`src/rtl/hazard_pkg.sv`:
```
// Shared types and constants for the pipeline hazard controller.
package hazard_pkg;

    localparam int unsigned REG_W   = 5;
    localparam int unsigned FWD_W   = 2;
    localparam int unsigned WAIT_W  = 8;
    localparam int unsigned STALL_W = 16;

    typedef enum logic [1:0] {
        RUN      = 2'd0,
        MEM_WAIT = 2'd1,
        ERROR    = 2'd2
    } state_e;

    // Operand forward selects, youngest producer wins
    localparam logic [FWD_W-1:0] FWD_RF  = 2'd0;
    localparam logic [FWD_W-1:0] FWD_EX  = 2'd1;
    localparam logic [FWD_W-1:0] FWD_MEM = 2'd2;
    localparam logic [FWD_W-1:0] FWD_WB  = 2'd3;

    // MEM_WAIT cycles tolerated before declaring a memory timeout
    localparam logic [WAIT_W-1:0] MEM_TIMEOUT = 8'd255;

    // Pipeline register load enables, IF side first
    typedef struct packed {
        logic pc;
        logic ifid;
        logic idex;
        logic exmem;
        logic memwb;
    } pipe_en_t;

endpackage

```
`src/rtl/hazard_fwd_unit.sv`:
```
// Forward-select decode for one ID-stage source operand.
// Ports: rs/rs_used - source register and whether it is read;
//        ex/mem/wb destination and write-enable per stage, ex_load;
//        fwd_sel - FWD_EX/FWD_MEM/FWD_WB or FWD_RF when no producer in flight.
module hazard_fwd_unit
    import hazard_pkg::*;
(
    input  logic [REG_W-1:0] rs,
    input  logic             rs_used,
    input  logic [REG_W-1:0] ex_rd,
    input  logic             ex_we,
    input  logic             ex_load,
    input  logic [REG_W-1:0] mem_rd,
    input  logic             mem_we,
    input  logic [REG_W-1:0] wb_rd,
    input  logic             wb_we,
    output logic [FWD_W-1:0] fwd_sel
);

    // A load in EX has no data yet; that case is handled by the load-use stall
    always_comb begin
        fwd_sel = FWD_RF;
        if (rs_used && (rs != '0)) begin
            if (ex_we && !ex_load && (rs == ex_rd)) begin
                fwd_sel = FWD_EX;
            end else if (mem_we && (rs == mem_rd)) begin
                fwd_sel = FWD_MEM;
            end else if (wb_we && (rs == wb_rd)) begin
                fwd_sel = FWD_WB;
            end
        end
    end

endmodule

```
`src/rtl/hazard_controller.sv`:
```
// Pipeline hazard controller: load-use bubbles, taken-branch flush,
// data-memory wait stalls with timeout, operand forwarding, stall counter.
// Ports: clk, reset_n (async active-low);
//        ID sources id_rs1/2 + id_use1/2; EX/MEM/WB rd + we, ex_load;
//        ex_branch_taken; mem_req/mem_ack;
//        nop_signal, ifid_clr, pc/ifid/idex/exmem/memwb load enables,
//        fwd_a/fwd_b, mem_timeout (sticky), stall_cnt (saturating).
// Control outputs are decoded from state plus current inputs.
module hazard_controller
    import hazard_pkg::*;
(
    input  logic               clk,
    input  logic               reset_n,
    input  logic [REG_W-1:0]   id_rs1,
    input  logic [REG_W-1:0]   id_rs2,
    input  logic               id_use1,
    input  logic               id_use2,
    input  logic [REG_W-1:0]   ex_rd,
    input  logic [REG_W-1:0]   mem_rd,
    input  logic [REG_W-1:0]   wb_rd,
    input  logic               ex_we,
    input  logic               mem_we,
    input  logic               wb_we,
    input  logic               ex_load,
    input  logic               ex_branch_taken,
    input  logic               mem_req,
    input  logic               mem_ack,
    output logic               nop_signal,
    output logic               pc_le,
    output logic               ifid_le,
    output logic               idex_le,
    output logic               exmem_le,
    output logic               memwb_le,
    output logic               ifid_clr,
    output logic [FWD_W-1:0]   fwd_a,
    output logic [FWD_W-1:0]   fwd_b,
    output logic               mem_timeout,
    output logic [STALL_W-1:0] stall_cnt
);

    state_e              state_q, state_nxt;
    logic [WAIT_W-1:0]   wait_q, wait_nxt, wait_inc;
    logic [STALL_W-1:0]  stall_q;
    logic [FWD_W-1:0]    fwd_a_raw, fwd_b_raw;
    logic                load_use;
    logic                freeze;
    logic                apply_rules;
    pipe_en_t            en;

    hazard_fwd_unit u_fwd_a (
        .rs      (id_rs1),
        .rs_used (id_use1),
        .ex_rd   (ex_rd),
        .ex_we   (ex_we),
        .ex_load (ex_load),
        .mem_rd  (mem_rd),
        .mem_we  (mem_we),
        .wb_rd   (wb_rd),
        .wb_we   (wb_we),
        .fwd_sel (fwd_a_raw)
    );

    hazard_fwd_unit u_fwd_b (
        .rs      (id_rs2),
        .rs_used (id_use2),
        .ex_rd   (ex_rd),
        .ex_we   (ex_we),
        .ex_load (ex_load),
        .mem_rd  (mem_rd),
        .mem_we  (mem_we),
        .wb_rd   (wb_rd),
        .wb_we   (wb_we),
        .fwd_sel (fwd_b_raw)
    );

    // Inputs are ignored while reset is held
    assign fwd_a = reset_n ? fwd_a_raw : FWD_RF;
    assign fwd_b = reset_n ? fwd_b_raw : FWD_RF;

    // Load in EX feeding a used, non-zero ID source
    assign load_use = ex_load && ex_we && (ex_rd != '0) &&
                      ((id_use1 && (id_rs1 == ex_rd)) ||
                       (id_use2 && (id_rs2 == ex_rd)));

    assign wait_inc = wait_q + WAIT_W'(1);

    // Next-state and control decode
    always_comb begin
        state_nxt   = state_q;
        wait_nxt    = wait_q;
        freeze      = 1'b0;
        apply_rules = 1'b0;
        mem_timeout = 1'b0;
        nop_signal  = 1'b0;
        ifid_clr    = 1'b0;
        en          = '1;

        if (reset_n) begin
            case (state_q)
                RUN: begin
                    // The request cycle itself stalls when memory is not ready
                    if (mem_req && !mem_ack) begin
                        state_nxt = MEM_WAIT;
                        wait_nxt  = '0;
                        freeze    = 1'b1;
                    end else begin
                        apply_rules = 1'b1;
                    end
                end
                MEM_WAIT: begin
                    if (mem_ack) begin
                        state_nxt   = RUN;
                        apply_rules = 1'b1;
                    end else begin
                        freeze   = 1'b1;
                        wait_nxt = wait_inc;
                        if (wait_inc == MEM_TIMEOUT) begin
                            state_nxt = ERROR;
                        end
                    end
                end
                ERROR: begin
                    freeze      = 1'b1;
                    mem_timeout = 1'b1;
                end
                default: begin
                    state_nxt = RUN;
                end
            endcase

            // Frozen EX makes a branch or load seen now stale; they are re-presented later
            if (freeze) begin
                en = '0;
            end else if (apply_rules) begin
                if (ex_branch_taken) begin
                    ifid_clr   = 1'b1;
                    nop_signal = 1'b1;
                end else if (load_use) begin
                    nop_signal = 1'b1;
                    en.pc      = 1'b0;
                    en.ifid    = 1'b0;
                end
            end
        end
    end

    assign pc_le    = en.pc;
    assign ifid_le  = en.ifid;
    assign idex_le  = en.idex;
    assign exmem_le = en.exmem;
    assign memwb_le = en.memwb;
    assign stall_cnt = stall_q;

    // State, wait counter and saturating stall counter
    always_ff @(posedge clk or negedge reset_n) begin
        if (!reset_n) begin
            state_q <= RUN;
            wait_q  <= '0;
            stall_q <= '0;
        end else begin
            state_q <= state_nxt;
            wait_q  <= wait_nxt;
            if (!en.pc && (stall_q != '1)) begin
                stall_q <= stall_q + STALL_W'(1);
            end
        end
    end

endmodule
```
`config.mk`:
```
export PLATFORM = ihp-sg13g2
export DESIGN_NAME = hazard_controller
export DESIGN_NICKNAME = d
export VERILOG_FILES = /design/src/rtl/hazard_pkg.sv /design/src/rtl/hazard_fwd_unit.sv /design/src/rtl/hazard_controller.sv
export SDC_FILE = /design/constraint.sdc
export NUM_CORES = 1
export LEC_CHECK = 0
export BUFFER_PORTS_ARGS = -buffer_cell sg13g2_buf_2
export CELL_PAD_IN_SITES_DETAIL_PLACEMENT = 1
export CELL_PAD_IN_SITES_GLOBAL_PLACEMENT = 1
export CORE_UTILIZATION = 40
export CTS_CLUSTER_SIZE = 6
export DETAILED_ROUTE_END_ITERATION = 6
export PLACE_DENSITY = 0.89
export SLEW_MARGIN = 40
export SYNTH_ARGS = -nofsm -noshare
export SYNTH_HDL_FRONTEND = slang
export SYNTH_SLANG_ARGS = --single-unit
export TNS_END_PERCENT = 10
```
`constraint.sdc`:
```
create_clock -name clk -period 1.44 [get_ports clk]
set_input_delay 0.072 -clock clk [delete_from_list [all_inputs] [get_ports clk]]
set_output_delay 0.072 -clock clk [all_outputs]
set_load 0.005 [all_outputs]
```
After elaboration in Yosys (flattened, before gate mapping)

Cells that the tools add are included.

Register bits after elaboration: 26
Output and inout port bits: 28
Word-level logic and storage cells: 88

Add/subtract/negate cells: 2
Equal/unequal tests: 13
Mux-type cells: 42
Bitwise logic cells: 1
Reduce and logical (&&, ||, !) cells: 27

Operators with widths:

| operator                                            | count |
|---|---|
| two-way mux 2 bit                                   | 17 |
| equality test 5 bit                                 | 6 |
| two-way mux 1 bit                                   | 17 |
| adder 16 x 1 -> 16 bit, second input constant       | 1 |
| logical AND 1 bit                                   | 16 |
| two-way mux 8 bit                                   | 2 |
| != test 16 bit, second input constant               | 1 |
| one-hot mux 8 bit (2 select lines)                  | 1 |
| nonzero test 5 bit                                  | 3 |
| adder 8 x 1 -> 8 bit, second input constant         | 1 |
| equality test 8 bit, second input constant          | 1 |
| AND reduction 4 bit                                 | 2 |
| one-hot mux 2 bit (3 select lines)                  | 1 |
| two-way mux 5 bit                                   | 1 |
| != test 2 bit, second input constant                | 2 |
| zero test 1 bit                                     | 3 |
| two-way mux 3 bit                                   | 1 |
| != test 3 bit, second input constant                | 1 |
| one-hot mux 1 bit (3 select lines)                  | 1 |
| equality test 2 x 1 -> 1 bit, second input constant | 1 |
| equality test 2 bit, second input constant          | 1 |
| zero test 2 bit                                     | 1 |
| one-hot mux 1 bit (2 select lines)                  | 1 |
| nonzero test 2 bit                                  | 1 |
| other kinds (2)                                     | 2 |

Logic depth before layout (Yosys ltp)

Gate-level depths: netlist of the first run.

Word-level depth: 11
Depth in mapped cells: 8
Depth with buffers taken out: 6

By module

From an unflattened synthesis of the first run, not the netlist that was laid out.

Cells, all modules: 239
Area total of the unflattened synthesis: 3534.1 µm²

Modules (own cells, without submodules):

| module            | times used | cells each | area each (µm²) | seq. area each (µm²) |
|---|---|---|---|---|
| hazard_controller | 1          | 181        | 2822.9          | 1273.7 |
| hazard_fwd_unit   | 2          | 29         | 355.6           | 0.0 |

Worst setup path before layout of the first run

Ideal clock, no wire load.

Path type: flip-flop to flip-flop
From: register stall_q[0] (netlist: stall_cnt[0])
To: register stall_q[12] (netlist: stall_cnt[12])
Setup time: 0.128 ns
Arrival: 1.163 ns
Slack: 0.149 ns
Stages on the path, launching flop included: 8
Period minus slack after synthesis: 1.291 ns
Cells stage by stage: dfrbpq_1 > nand4_1 > nor4_2 > nand4_1 > or2_2 > buf_8 > nand4_1 > xnor2_1

Cells in the longest elaborated chain, start to end: 2
Elaborated cells between the ends (all ways): 3
Those cells by class: 1 x add/sub; 1 x eq/ne; 1 x reduce/logical

Ends and longest elaborated chain:

| item                                                           | line                     | text |
|---|---|---|
| from (decl)                                                    | hazard_controller.sv:43  | `logic [STALL_W-1:0] stall_q;` |
| from (signal assigned)                                         | hazard_controller.sv:164 | `stall_q <= stall_q + STALL_W'(1);` |
| branches (longest 2 deep; another with adder 16 x 1 -> 16 bit) | -                        |  |

Parallel ways; which one is timed is not known.
A chain may end at the register's enable or synchronous reset.

Final worst setup path of the first run

From: register stall_q[0] (netlist: stall_cnt[0])
To: register stall_q[10] (netlist: stall_cnt[10])

Same word-level chain as after synthesis.

==> results of run 1 <==
## where the power goes
part	internal, mW	switching, mW
combinational	0.192	0.205
clock	0.133	0.160
sequential	1.13	0.0654
## state kept, by name (all words and copies together) (netlist names)
name	flops
state_q	2
wait_q	8
stall_cnt	16
## layout make-up
type / count / area, um^2 / area share
multi-input combinational: 168 / 1860 / 0.460
sequential: 26 / 1280 / 0.316
timing repair buffer: 82 / 720 / 0.179
inverter: 18 / 98.0 / 0.0243
clock buffer: 5 / 72.6 / 0.0180
clock inverter: 2 / 10.9 / 0.00270
## cells by family (layout without fill, tap and decap cells)
group,count (synthesis),after routing
compound gates,29,29
buf+inv,26,107
simple gates,95,95
xor+xnor,43,43
flops,26,26
mux,1,1
## what timing repair did
| action | 4_1_cts | 5_1_grt |
|---|---|---|
| gates resized for setup | 0 | 3 |
| setup buffers | 2 | 0 |
| gates cloned | 0 | 0 |
| endpoints found under the setup margin | 4 | 10 |
| pin swaps | 1 | 1 |
## path summary, 6_finish.rpt
| path | to | slack [ns] | from | depth (start not counted) |
|---|---|---|---|---|
| hold / removal | state_q[0]$_DFFE_PN0P_ | 0.07 | mem_req | 3 |
| hold reg to reg | stall_cnt[3]$_DFFE_PN0P_ | 0.30 | stall_cnt[3]$_DFFE_PN0P_ | 1 |
| setup / recovery | stall_cnt[10]$_DFFE_PN0P_ | 0.09 | stall_cnt[0]$_DFFE_PN0P_ | 7 |
| max in group asynchronous | stall_cnt[7]$_DFFE_PN0P_ | 0.88 | reset_n | 3 |
| setup reg to reg | stall_cnt[10]$_DFFE_PN0P_ | 0.09 | stall_cnt[0]$_DFFE_PN0P_ | 7 |
| min in group asynchronous | wait_q[3]$_DFFE_PN0P_ | 0.25 | reset_n | 2 |
## cell usage after synthesis
cell      number
dfrbpq_1      26
xor2_1        24
xnor2_1       19
inv_1         18
nand3_1       15
nand4_1       14
nand2_1       13
nor3_1        10
nor2_1         9
o21ai_1        9
a22oi_1        8
nor4_1         7
a21oi_1        6
and2_1         6
nor2b_1        6
a21o_1         5
and3_1         5
buf_1          5
nand2b_1       4
and4_1         2
buf_2          2
a221oi_1       1
buf_8          1
mux2_1         1
nand3b_1       1
nor4_2         1
or2_1          1
or2_2          1
## critical path: stages (launching register included)
cell	delay, ns
dfrbpq_1	0.20
nand4_1	0.21
nor4_2	0.19
nand4_1	0.14
or2_2	0.20
buf_4	0.11
nand4_1	0.07
xnor2_1	0.10
## metal layers
metal | vias to the layer above | wire length [um]
Metal1 | 949 | -
Metal2 | 838 | 4460
Metal3 | 27 | 3570
Metal4 | 0 | 147
Metal5 | - | 0
==> metrics.txt, run 1 <==
fill count 574; min Tclk post-route approximately 1.4 ns; detailed-route DRC error count 0; vias per cell 6.03; Hold WS 0.0720 ns; Max clock buf depth 2; Fin. Hold Viols 0; Final Util 0.514; Post-Route WL 8.17 mm; finished layout cell area 4030 um^2; XOR/XNOR Fraction of Synth Area 0.189; Pwr Density 467 nW/um^2; clock transition at the registers of the reported paths 0.05 ns; grt Metal2 use 0.193; Critical Path Sink Type flip-flop; die area 15800 um^2; Compound-Gate Fraction of Synth Area 0.0912; dpl cells 292; HP Class in -> reg; Final period util 0.940; number of diodes 0; H-Tree Depth 2; Tap Count 0; setup_tns 0 ns; LEAKAGE ~230 nW; proportion of layout cells with a drive suffix above 1 0.249; hold buffer count at CTS 0; antenna viol nets, final 0; CTS Buf Count 5; largest net degree at the start of global routing 9; initial DRC count 64; simple-gate share of the synthesized area 0.275; Worst-Margin Slew roughly 0.23 ns; Core Area 7850 um^2; Synth area leader dfrbpq_1; Global Route Usage Sum 0.0730; Slew Limit Fails 0; status completed; largest family of logic cells by synthesized area simple AND/OR/NAND/NOR gates; hpwl dp 6.93 mm; vias in the first global route around 2000; Seq/Total Area, Yosys 0.386; clock latency on the worst-skew pair around 0.2 ns; Mean Syn Cell Area 15.0 um^2; IO Port Bufs 63; worst vdd ir approximately 4.5 mV; Max Freq 0.739 GHz; post-route setup slack ~0.087 ns; Cell Area, Synth 3300 um^2; die height around 130 um; initial antenna violation count 0; commonest non-fill, non-tap cell in the layout buf_2; top-area cell type share of the netlist area 0.386; PnR Total Power approximately 1.9 mW; # rows 23; Metal4 Resource Use GR 0.00211; Nets approximately 340; Pre-antenna DRT Iters 4; gpl congestion 0.581; Die Wd between 100 and 150 um; post-synthesis instance total 220; #FFs+latches synth 26; WP data arrival 1.41 ns; global-route wire length before repair 12.9 mm; final cell count without fillers 301; post-synthesis net count roughly 260; routed vias 1814; count of cell types in the netlist 28; Place WS -0.0170 ns; relative max-transition margin 0.908; Crit path required time 1.50 ns; gr busiest metal Metal2; Routed WL per cell 27.1 um; max-fanout violation count 0; CTS tree done; Synth area leaders dfrbpq_1 (39%), xor2_1 (11%), xnor2_1 (8.4%), nand4_1 (4.6%), nand3_1 (4.1%); worst-path fanout max 7; mux cell area share after synthesis 0.00550; Layout Skew 0.00881 ns; Critical Path Source Type flip-flop; Post-DP Area 3930 um^2; Yosys warning count 1; crit path kind reg -> reg; total grt overflow 0; most frequent cells in the layout buf_2 (65), dfrbpq_1 (25), xor2_1 (24); clk sinks 26; CTS root buf buf_4; final setup vio count 0; initial core utilization 0.421; GR Metal3 Demand/Resource 0.108; max-cap violation count 0; RSZ-0062 raised after global routing true; Area growth, synth to finish 22.2%; Boundary Pins 64
(Power assumes the default switching activity.)
==> run 2, diff against run 1 <==
--- a/config.mk
+++ b/config.mk
@@ -5,13 +5,14 @@
 export SDC_FILE = /design/constraint.sdc
 export NUM_CORES = 1
 export LEC_CHECK = 0
+export ABC_AREA = 1
 export BUFFER_PORTS_ARGS = -buffer_cell sg13g2_buf_2
 export CELL_PAD_IN_SITES_DETAIL_PLACEMENT = 1
 export CELL_PAD_IN_SITES_GLOBAL_PLACEMENT = 1
 export CORE_UTILIZATION = 40
 export CTS_CLUSTER_SIZE = 6
 export DETAILED_ROUTE_END_ITERATION = 6
-export PLACE_DENSITY = 0.89
+export PLACE_DENSITY = 0.9
 export SLEW_MARGIN = 40
 export SYNTH_ARGS = -nofsm -noshare
 export SYNTH_HDL_FRONTEND = slang
==> run 2 against run 1 <==
The run now ends with negative setup slack unresolved. Maximum frequency shrank 13%. Combinational power grew 100%. Sequential power grew 6%. Global-route usage grew 0.29 points. Count of clock-buffer cells in the layout is the same. Worst setup slack lost 0.20 ns. Largest power group unchanged.
==> metrics.txt, run 2 <==
#FFs+latches synth 26 (unchanged); Critical Path Source Type flip-flop; clk sinks 26 (unchanged); worst-path fanout max 7 (unchanged); post-synthesis net count 307 (+20%); IO Port Bufs 63 (unchanged); WP data arrival 1.63 ns (+0.22 ns); Slew Limit Fails 0 (unchanged); Final period util 1.08 (+0.139); gpl congestion 0.586 (+0.83%); global-route wire length before repair 14.0 mm (+8.3%); LEAKAGE 238 nW (+5.0%); vias per cell 5.67 (-6.0%); Cell Area, Synth 3530 um^2 (+6.8%); CTS root buf buf_4; Global Route Usage Sum 0.0759 (+0.00294); post-synthesis instance total 271 (+23%); predominant post-synthesis flop cell dfrbpq_1; internal power 1.66 mW (+15%); count of cell types in the netlist 24 (-14%); setup_tns -1.42 ns (-1.42 ns); finished layout cell area 4400 um^2 (+9.2%); most frequent cells in the layout buf_2 (65), inv_1 (38), nand2_1 (29); fill count 639 (+11%); hpwl dp 7.62 mm (+10%); Commonest cells post-synth nand2_1 (40), inv_1 (37), nand3_1 (28), dfrbpq_1 (26); Post-DP Area 4210 um^2 (+7.2%); Mean Syn Cell Area 13.0 um^2 (-13%); initial antenna violation count 0 (unchanged); worst vdd ir 5.54 mV (+24%); routed vias 2040 (+12%); proportion of layout cells with a drive suffix above 1 0.292 (+0.0425); Crit path required time 1.52 ns (+0.02 ns); detailed-route DRC error count 0 (unchanged); # rows 24 (+4.3%); post-route setup slack -0.113 ns (-0.200 ns); clock power share 0.125 (-0.031); Die Wd 129 um (+2.4%); Pre-antenna DRT Iters 4 (unchanged); PnR Total Power 2.36 mW (+26%); Critical Path Sink Type flip-flop; clock transition at the registers of the reported paths 0.05 ns (about the same); Tap Count 0 (unchanged); max-fanout violation count 0 (unchanged); Synth area leaders dfrbpq_1 (36%), nand2_1 (8.2%), xnor2_1 (7.8%), nand3_1 (7.2%), inv_1 (5.7%); antenna viol nets, final 0 (unchanged); status complete, but fails checks; top-area cell type share of the netlist area 0.361 (-0.0247); number of flip-flops in the largest register 16 (unchanged); sw frac 0.295 (+0.0666); max-cap violation count 0 (unchanged); die area 16600 um^2 (+4.9%); Post-Route WL 9.09 mm (+11%); initial DRC count 109 (+70%); CTS tree done; Core Area 8490 um^2 (+8.2%); min Tclk post-route 1.55 ns (+0.200 ns); Max Freq 0.644 GHz (-13%); RSZ-0062 raised after global routing true; clock latency on the worst-skew pair 0.20 ns (about the same); Comb power frac 0.343 (+0.132); Nets 396 (+18%); NetSw 0.697 mW (+62%); HP Class in -> async; crit path kind reg -> reg; Synth area leader dfrbpq_1; initial core utilization 0.415 (-0.00550); failing checks negative setup slack; Fin. Hold Viols 0 (unchanged); dpl cells 351 (+20%); Worst-Margin Slew 0.241 ns (+0.0111 ns); Layout Skew 0.00629 ns (-0.00252 ns); Boundary Pins 64 (unchanged); cell with the most instances after synthesis nand2_1; die height 129 um (+2.4%); Area growth, synth to finish 24.9%; Pwr Density 536 nW/um^2 (+15%); commonest non-fill, non-tap cell in the layout buf_2; CTS Buf Count 5 (unchanged); Flop pwr share 0.532 (-0.101); total grt overflow 0 (unchanged); H-Tree Depth 2 (unchanged); relative max-transition margin 0.904 (-0.00442); final cell count without fillers 360 (+20%); Yosys warning count 1 (unchanged); Seq/Total Area, Yosys 0.361 (-0.0247); vias in the first global route 2214 (+12%); Max clock buf depth 2 (unchanged); final setup vio count 16 (+16); largest net degree at the start of global routing 9 (unchanged); Routed WL per cell 25.2 um (-7.0%); Final Util 0.519 (+0.00448); number of diodes 0 (unchanged)
[run 2: cell count changes after synthesis, sizes merged, moves of 4 or more]
cell,previous run,this run
nand2,13,52
inv,18,37
nand3,15,28
xor2,24,12
nand4,14,4
nor2,9,19
a21oi,6,13
and2,6,0
a22oi,8,3
nand2b,4,9
o21ai,9,13
[run 2: path summary, 6_finish.rpt]
| path | from | to | slack, ns | cells past startpoint |
|---|---|---|---|---|
| min in group clk | mem_ack | state_q[1]$_DFFE_PN0P_ | 0.12 | 4 |
| worst max register to register | stall_cnt[0]$_DFFE_PN0P_ | stall_cnt[2]$_DFFE_PN0P_ | -0.11 | 11 |
| max in group asynchronous | reset_n | wait_q[6]$_DFFE_PN0P_ | 0.86 | 3 |
| worst max-delay path | stall_cnt[0]$_DFFE_PN0P_ | stall_cnt[2]$_DFFE_PN0P_ | -0.11 | 11 |
| worst min-delay path | reset_n | state_q[0]$_DFFE_PN0P_ | 0.06 | 1 |
| worst min register to register | stall_cnt[3]$_DFFE_PN0P_ | stall_cnt[3]$_DFFE_PN0P_ | 0.30 | 2 |
[run 2: final cells by class]
type	instances	area (um^2)	area share
Inverter	37	203	0.0461
Clock inverter	2	10.9	0.00247
Clock buffer	5	72.6	0.0165
Multi-Input combinational cell	202	2040	0.464
Sequential cell	26	1280	0.290
Timing Repair Buffer	88	797	0.181
[run 2: logic make-up after synthesis]
family                    count (synthesis)  share of synthesized area
xor gates and xnor gates                 31                      0.128
DFF                                      26                      0.361
AOI/OAI and AO/OA                        32                     0.0875
buffers and inverters                    43                     0.0746
and+or+nand+nor                         139                      0.349
[run 2: worst max-delay path, cell delays in order (launching register included)]
cell      delay [ns]
dfrbpq_2        0.19
nand2_2         0.07
nor3_2          0.11
nand4_1         0.19
nor3_2          0.14
nand3_1         0.13
nor3_2          0.13
nand3_1         0.19
nand2_2         0.09
buf_8           0.10
nand2_2         0.06
nand2_2         0.03
[run 2: per-stage QoR]
step | setup WS (ns) | hold WS (ns)
after CTS | -0.0522 | 0.0560
after global placement | 0.0954 | 0.264
after detailed placement | -0.0311 | 0.266
final | -0.113 | 0.0636
after global routing | -0.206 | 0.0465
after floorplan | -0.279 | 0.169
[run 2: power groups by stage]
stage          Sequential, mW  Combinational, mW  Clock [mW]
2_1_floorplan            1.27              0.406           0
3_3_place_gp             1.25              0.689           0
4_1_cts                  1.25              0.738       0.302
5_1_grt                  1.27              0.900       0.329
6_report                 1.26              0.810       0.295
3_5_place_dp             1.26              0.731           0
[run 2: repair_timing]
item / 4_1_cts / 5_1_grt
pin swaps: 1 / 8
hold buffers: 0 / 0
setup buffers: 0 / 3
setup endpoints to repair: 16 / 22
gates resized for setup: 1 / 23
[run 2: layer usage]
layer | wire, um | vias up | track usage
Metal1 | - | 1083 | -
Metal3 | 3900 | 30 | 0.115
Metal4 | 145 | 0 | 0.000575
Metal5 | 0 | - | 0
Metal2 | 5040 | 927 | 0.198
==> run 3, diff against run 2 <==
--- a/config.mk
+++ b/config.mk
@@ -9,10 +9,10 @@
 export BUFFER_PORTS_ARGS = -buffer_cell sg13g2_buf_2
 export CELL_PAD_IN_SITES_DETAIL_PLACEMENT = 1
 export CELL_PAD_IN_SITES_GLOBAL_PLACEMENT = 1
-export CORE_UTILIZATION = 40
+export CORE_UTILIZATION = 36
 export CTS_CLUSTER_SIZE = 6
 export DETAILED_ROUTE_END_ITERATION = 6
-export PLACE_DENSITY = 0.9
+export PLACE_DENSITY = 0.86
 export SLEW_MARGIN = 40
 export SYNTH_ARGS = -nofsm -noshare
 export SYNTH_HDL_FRONTEND = slang
==> constraint.sdc (replaced) <==
create_clock -name clk -period 1.3 [get_ports clk]
set_input_delay 0.065 -clock clk [delete_from_list [all_inputs] [get_ports clk]]
set_output_delay 0.065 -clock clk [all_outputs]
set_load 0.005 [all_outputs]
==> run 3 against run 2 <==
The flow still finishes with violations (negative setup slack). Via count is 2.3% higher. Count of clock-buffer cells in the layout unchanged. Register-to-register slack got worse by 0.04 ns. Maximum frequency is 6.5% higher. Worst setup slack worse by 0.045 ns. Combinational power grew 25%. Clock skew hardly changed. Core utilization is 2.7 points lower. Total power rose by 15%. Final cell count grew 4.7%. First-iteration DRC count increased by 45%. Clock power rose by 10%.
==> metrics.txt, run 3 (synthesized netlist as in run 2, its figures left out) <==
IO Port Bufs 63 (unchanged); HP Class in -> reg; die area 17900 um^2 (+8.0%); clock transition at the registers of the reported paths 0.05 ns (about the same); crit path kind reg -> reg; Critical Path Start stall_cnt[1]$_DFFE_PN0P_; number of diodes 0 (unchanged); Hold WS 0.130 ns (+0.0666 ns); worst vdd ir 4.16 mV (-25%); r2r setup slk -0.16 ns (-0.04 ns); H-Tree Depth 2 (unchanged); antenna viol nets, final 0 (unchanged); initial DRC count 158 (+45%); Routed WL per cell 24.5 um (-2.8%); global-route wire length before repair 14.3 mm (+2.0%); FF-to-FF End stall_cnt[11]$_DFFE_PN0P_; final setup vio count 18 (+2); commonest non-fill, non-tap cell in the layout buf_2; CTS tree done; largest net degree at the start of global routing 9 (unchanged); Worst Setup EP stall_cnt[11]$_DFFE_PN0P_; hold buffer count at CTS 0 (unchanged); LEAKAGE 274 nW (+15%); vias in the first global route 2226 (+0.54%); gpl congestion 0.574 (-2.1%); max-fanout violation count 0 (unchanged); worst-path fanout max 4 (-3); proportion of layout cells with a drive suffix above 1 0.302 (+0.0107); Area growth, synth to finish 29.7%; finished layout cell area 4570 um^2 (+3.9%); Worst Reg-to-Reg Cells 11 (unchanged); setup_tns -2.16 ns (-0.740 ns); die height 134 um (+3.9%); Critical Path Sink Type flip-flop; Max clock buf depth 2 (unchanged); RSZ-0062 raised after global routing true; Layout Skew 0.00676 ns (+0.000470 ns); relative max-transition margin 0.904 (about the same); number of flip-flops in the largest register 16 (unchanged); Core Area 9300 um^2 (+9.5%); Nets 413 (+4.3%); hpwl dp 7.67 mm (+0.53%); Pwr Density 594 nW/um^2 (+11%); CTS root buf buf_4; post-route setup slack -0.158 ns (-0.0446 ns); Tap Count 0 (unchanged); max-cap violation count 0 (unchanged); total grt overflow 0 (unchanged); # rows 25 (+4.2%); Global Route Usage Sum 0.0707 (-0.00525); Boundary Pins 64 (unchanged); fill count 725 (+13%); Critical Path Source Type flip-flop; Pre-antenna DRT Iters 4 (unchanged); WP data arrival 1.55 ns (-0.08 ns); worst r2r src stall_cnt[1]$_DFFE_PN0P_; CTS Buf Count 5 (unchanged); Slew Limit Fails 0 (unchanged); routed vias 2087 (+2.3%); Final period util 1.12 (+0.0428); Worst-Margin Slew 0.242 ns (+0.00100 ns); initial antenna violation count 0 (unchanged); dpl cells 367 (+4.6%); clock latency on the worst-skew pair 0.20 ns (about the same); Crit path required time 1.39 ns (-0.13 ns); initial core utilization 0.379 (-0.0360); clk sinks 26 (unchanged); status complete, but fails checks; Post-DP Area 4370 um^2 (+3.8%); final cell count without fillers 377 (+4.7%); min Tclk post-route 1.46 ns (-0.0954 ns); Post-Route WL 9.25 mm (+1.8%); vias per cell 5.54 (-2.3%); detailed-route DRC error count 0 (unchanged); failing checks negative setup slack; Fin. Hold Viols 0 (unchanged); Die Wd 134 um (+3.9%); Max Freq 0.686 GHz (+6.5%); most frequent cells in the layout buf_2 (67), inv_1 (37), buf_1 (34)
## run 3: repair_timing
action | in CTS | in global routing
gates resized for setup | 12 | 16
pin swaps | 7 | 1
setup endpoints to repair | 18 | 22
endpoints found under the hold margin | 0 | 0
setup buffers | 1 | 2
## run 3: cell type report
type / instances / area (um^2) / area share
multi-input combinational: 202 / 2050 / 0.449
inverter: 37 / 205 / 0.0448
sequential: 26 / 1280 / 0.280
clock buffer: 5 / 72.6 / 0.0159
clock inverter: 2 / 10.9 / 0.00238
timing repair buffer: 105 / 949 / 0.207
## run 3: routing by layer
metal | up-vias | wire (um) | track usage
Metal5 | - | 0 | 0
Metal4 | 0 | 242 | 0
Metal3 | 43 | 3790 | 0.105
Metal2 | 928 | 5210 | 0.188
Metal1 | 1116 | - | -
## run 3: worst min-delay path by stage
stage | startpoint | end | cells after the start
2_1_floorplan | reset_n | stall_cnt[0]$_DFFE_PN0P_ | 0
3_3_place_gp | stall_cnt[8]$_DFFE_PN0P_ | stall_cnt[8]$_DFFE_PN0P_ | 2
3_5_place_dp | stall_cnt[8]$_DFFE_PN0P_ | stall_cnt[8]$_DFFE_PN0P_ | 2
4_1_cts | mem_ack | state_q[1]$_DFFE_PN0P_ | 4
5_1_grt | mem_ack | state_q[1]$_DFFE_PN0P_ | 4
6_report | mem_ack | state_q[1]$_DFFE_PN0P_ | 4
## run 3: power by group
part / total, mW / switching, mW / internal, mW
Clock: 0.325 / 0.178 / 0.147
Sequential: 1.39 / 0.0687 / 1.32
Combinational: 1.01 / 0.564 / 0.442
## run 3: through the flow
| step | utilization | power, mW | setup WS, ns |
|---|---|---|---|
| after floorplan | - | 1.86 | -0.419 |
| after global placement | 0.470 | 2.28 | -0.0270 |
| after detailed placement | 0.470 | 2.34 | -0.175 |
| after CTS | 0.484 | 2.69 | -0.123 |
| after global routing | 0.492 | 2.87 | -0.286 |
| final | 0.492 | 2.72 | -0.158 |
## run 3: critical path, stage by stage (launching register included)
cell and delay (ns):
dfrbpq_2 0.20, nand2_2 0.06, nor3_2 0.10, nand4_1 0.15
nor3_2 0.11, nand3_1 0.14, nor3_2 0.13, nand3_1 0.16
buf_2 0.13, buf_8 0.08, nand3_1 0.04, nand2_1 0.05
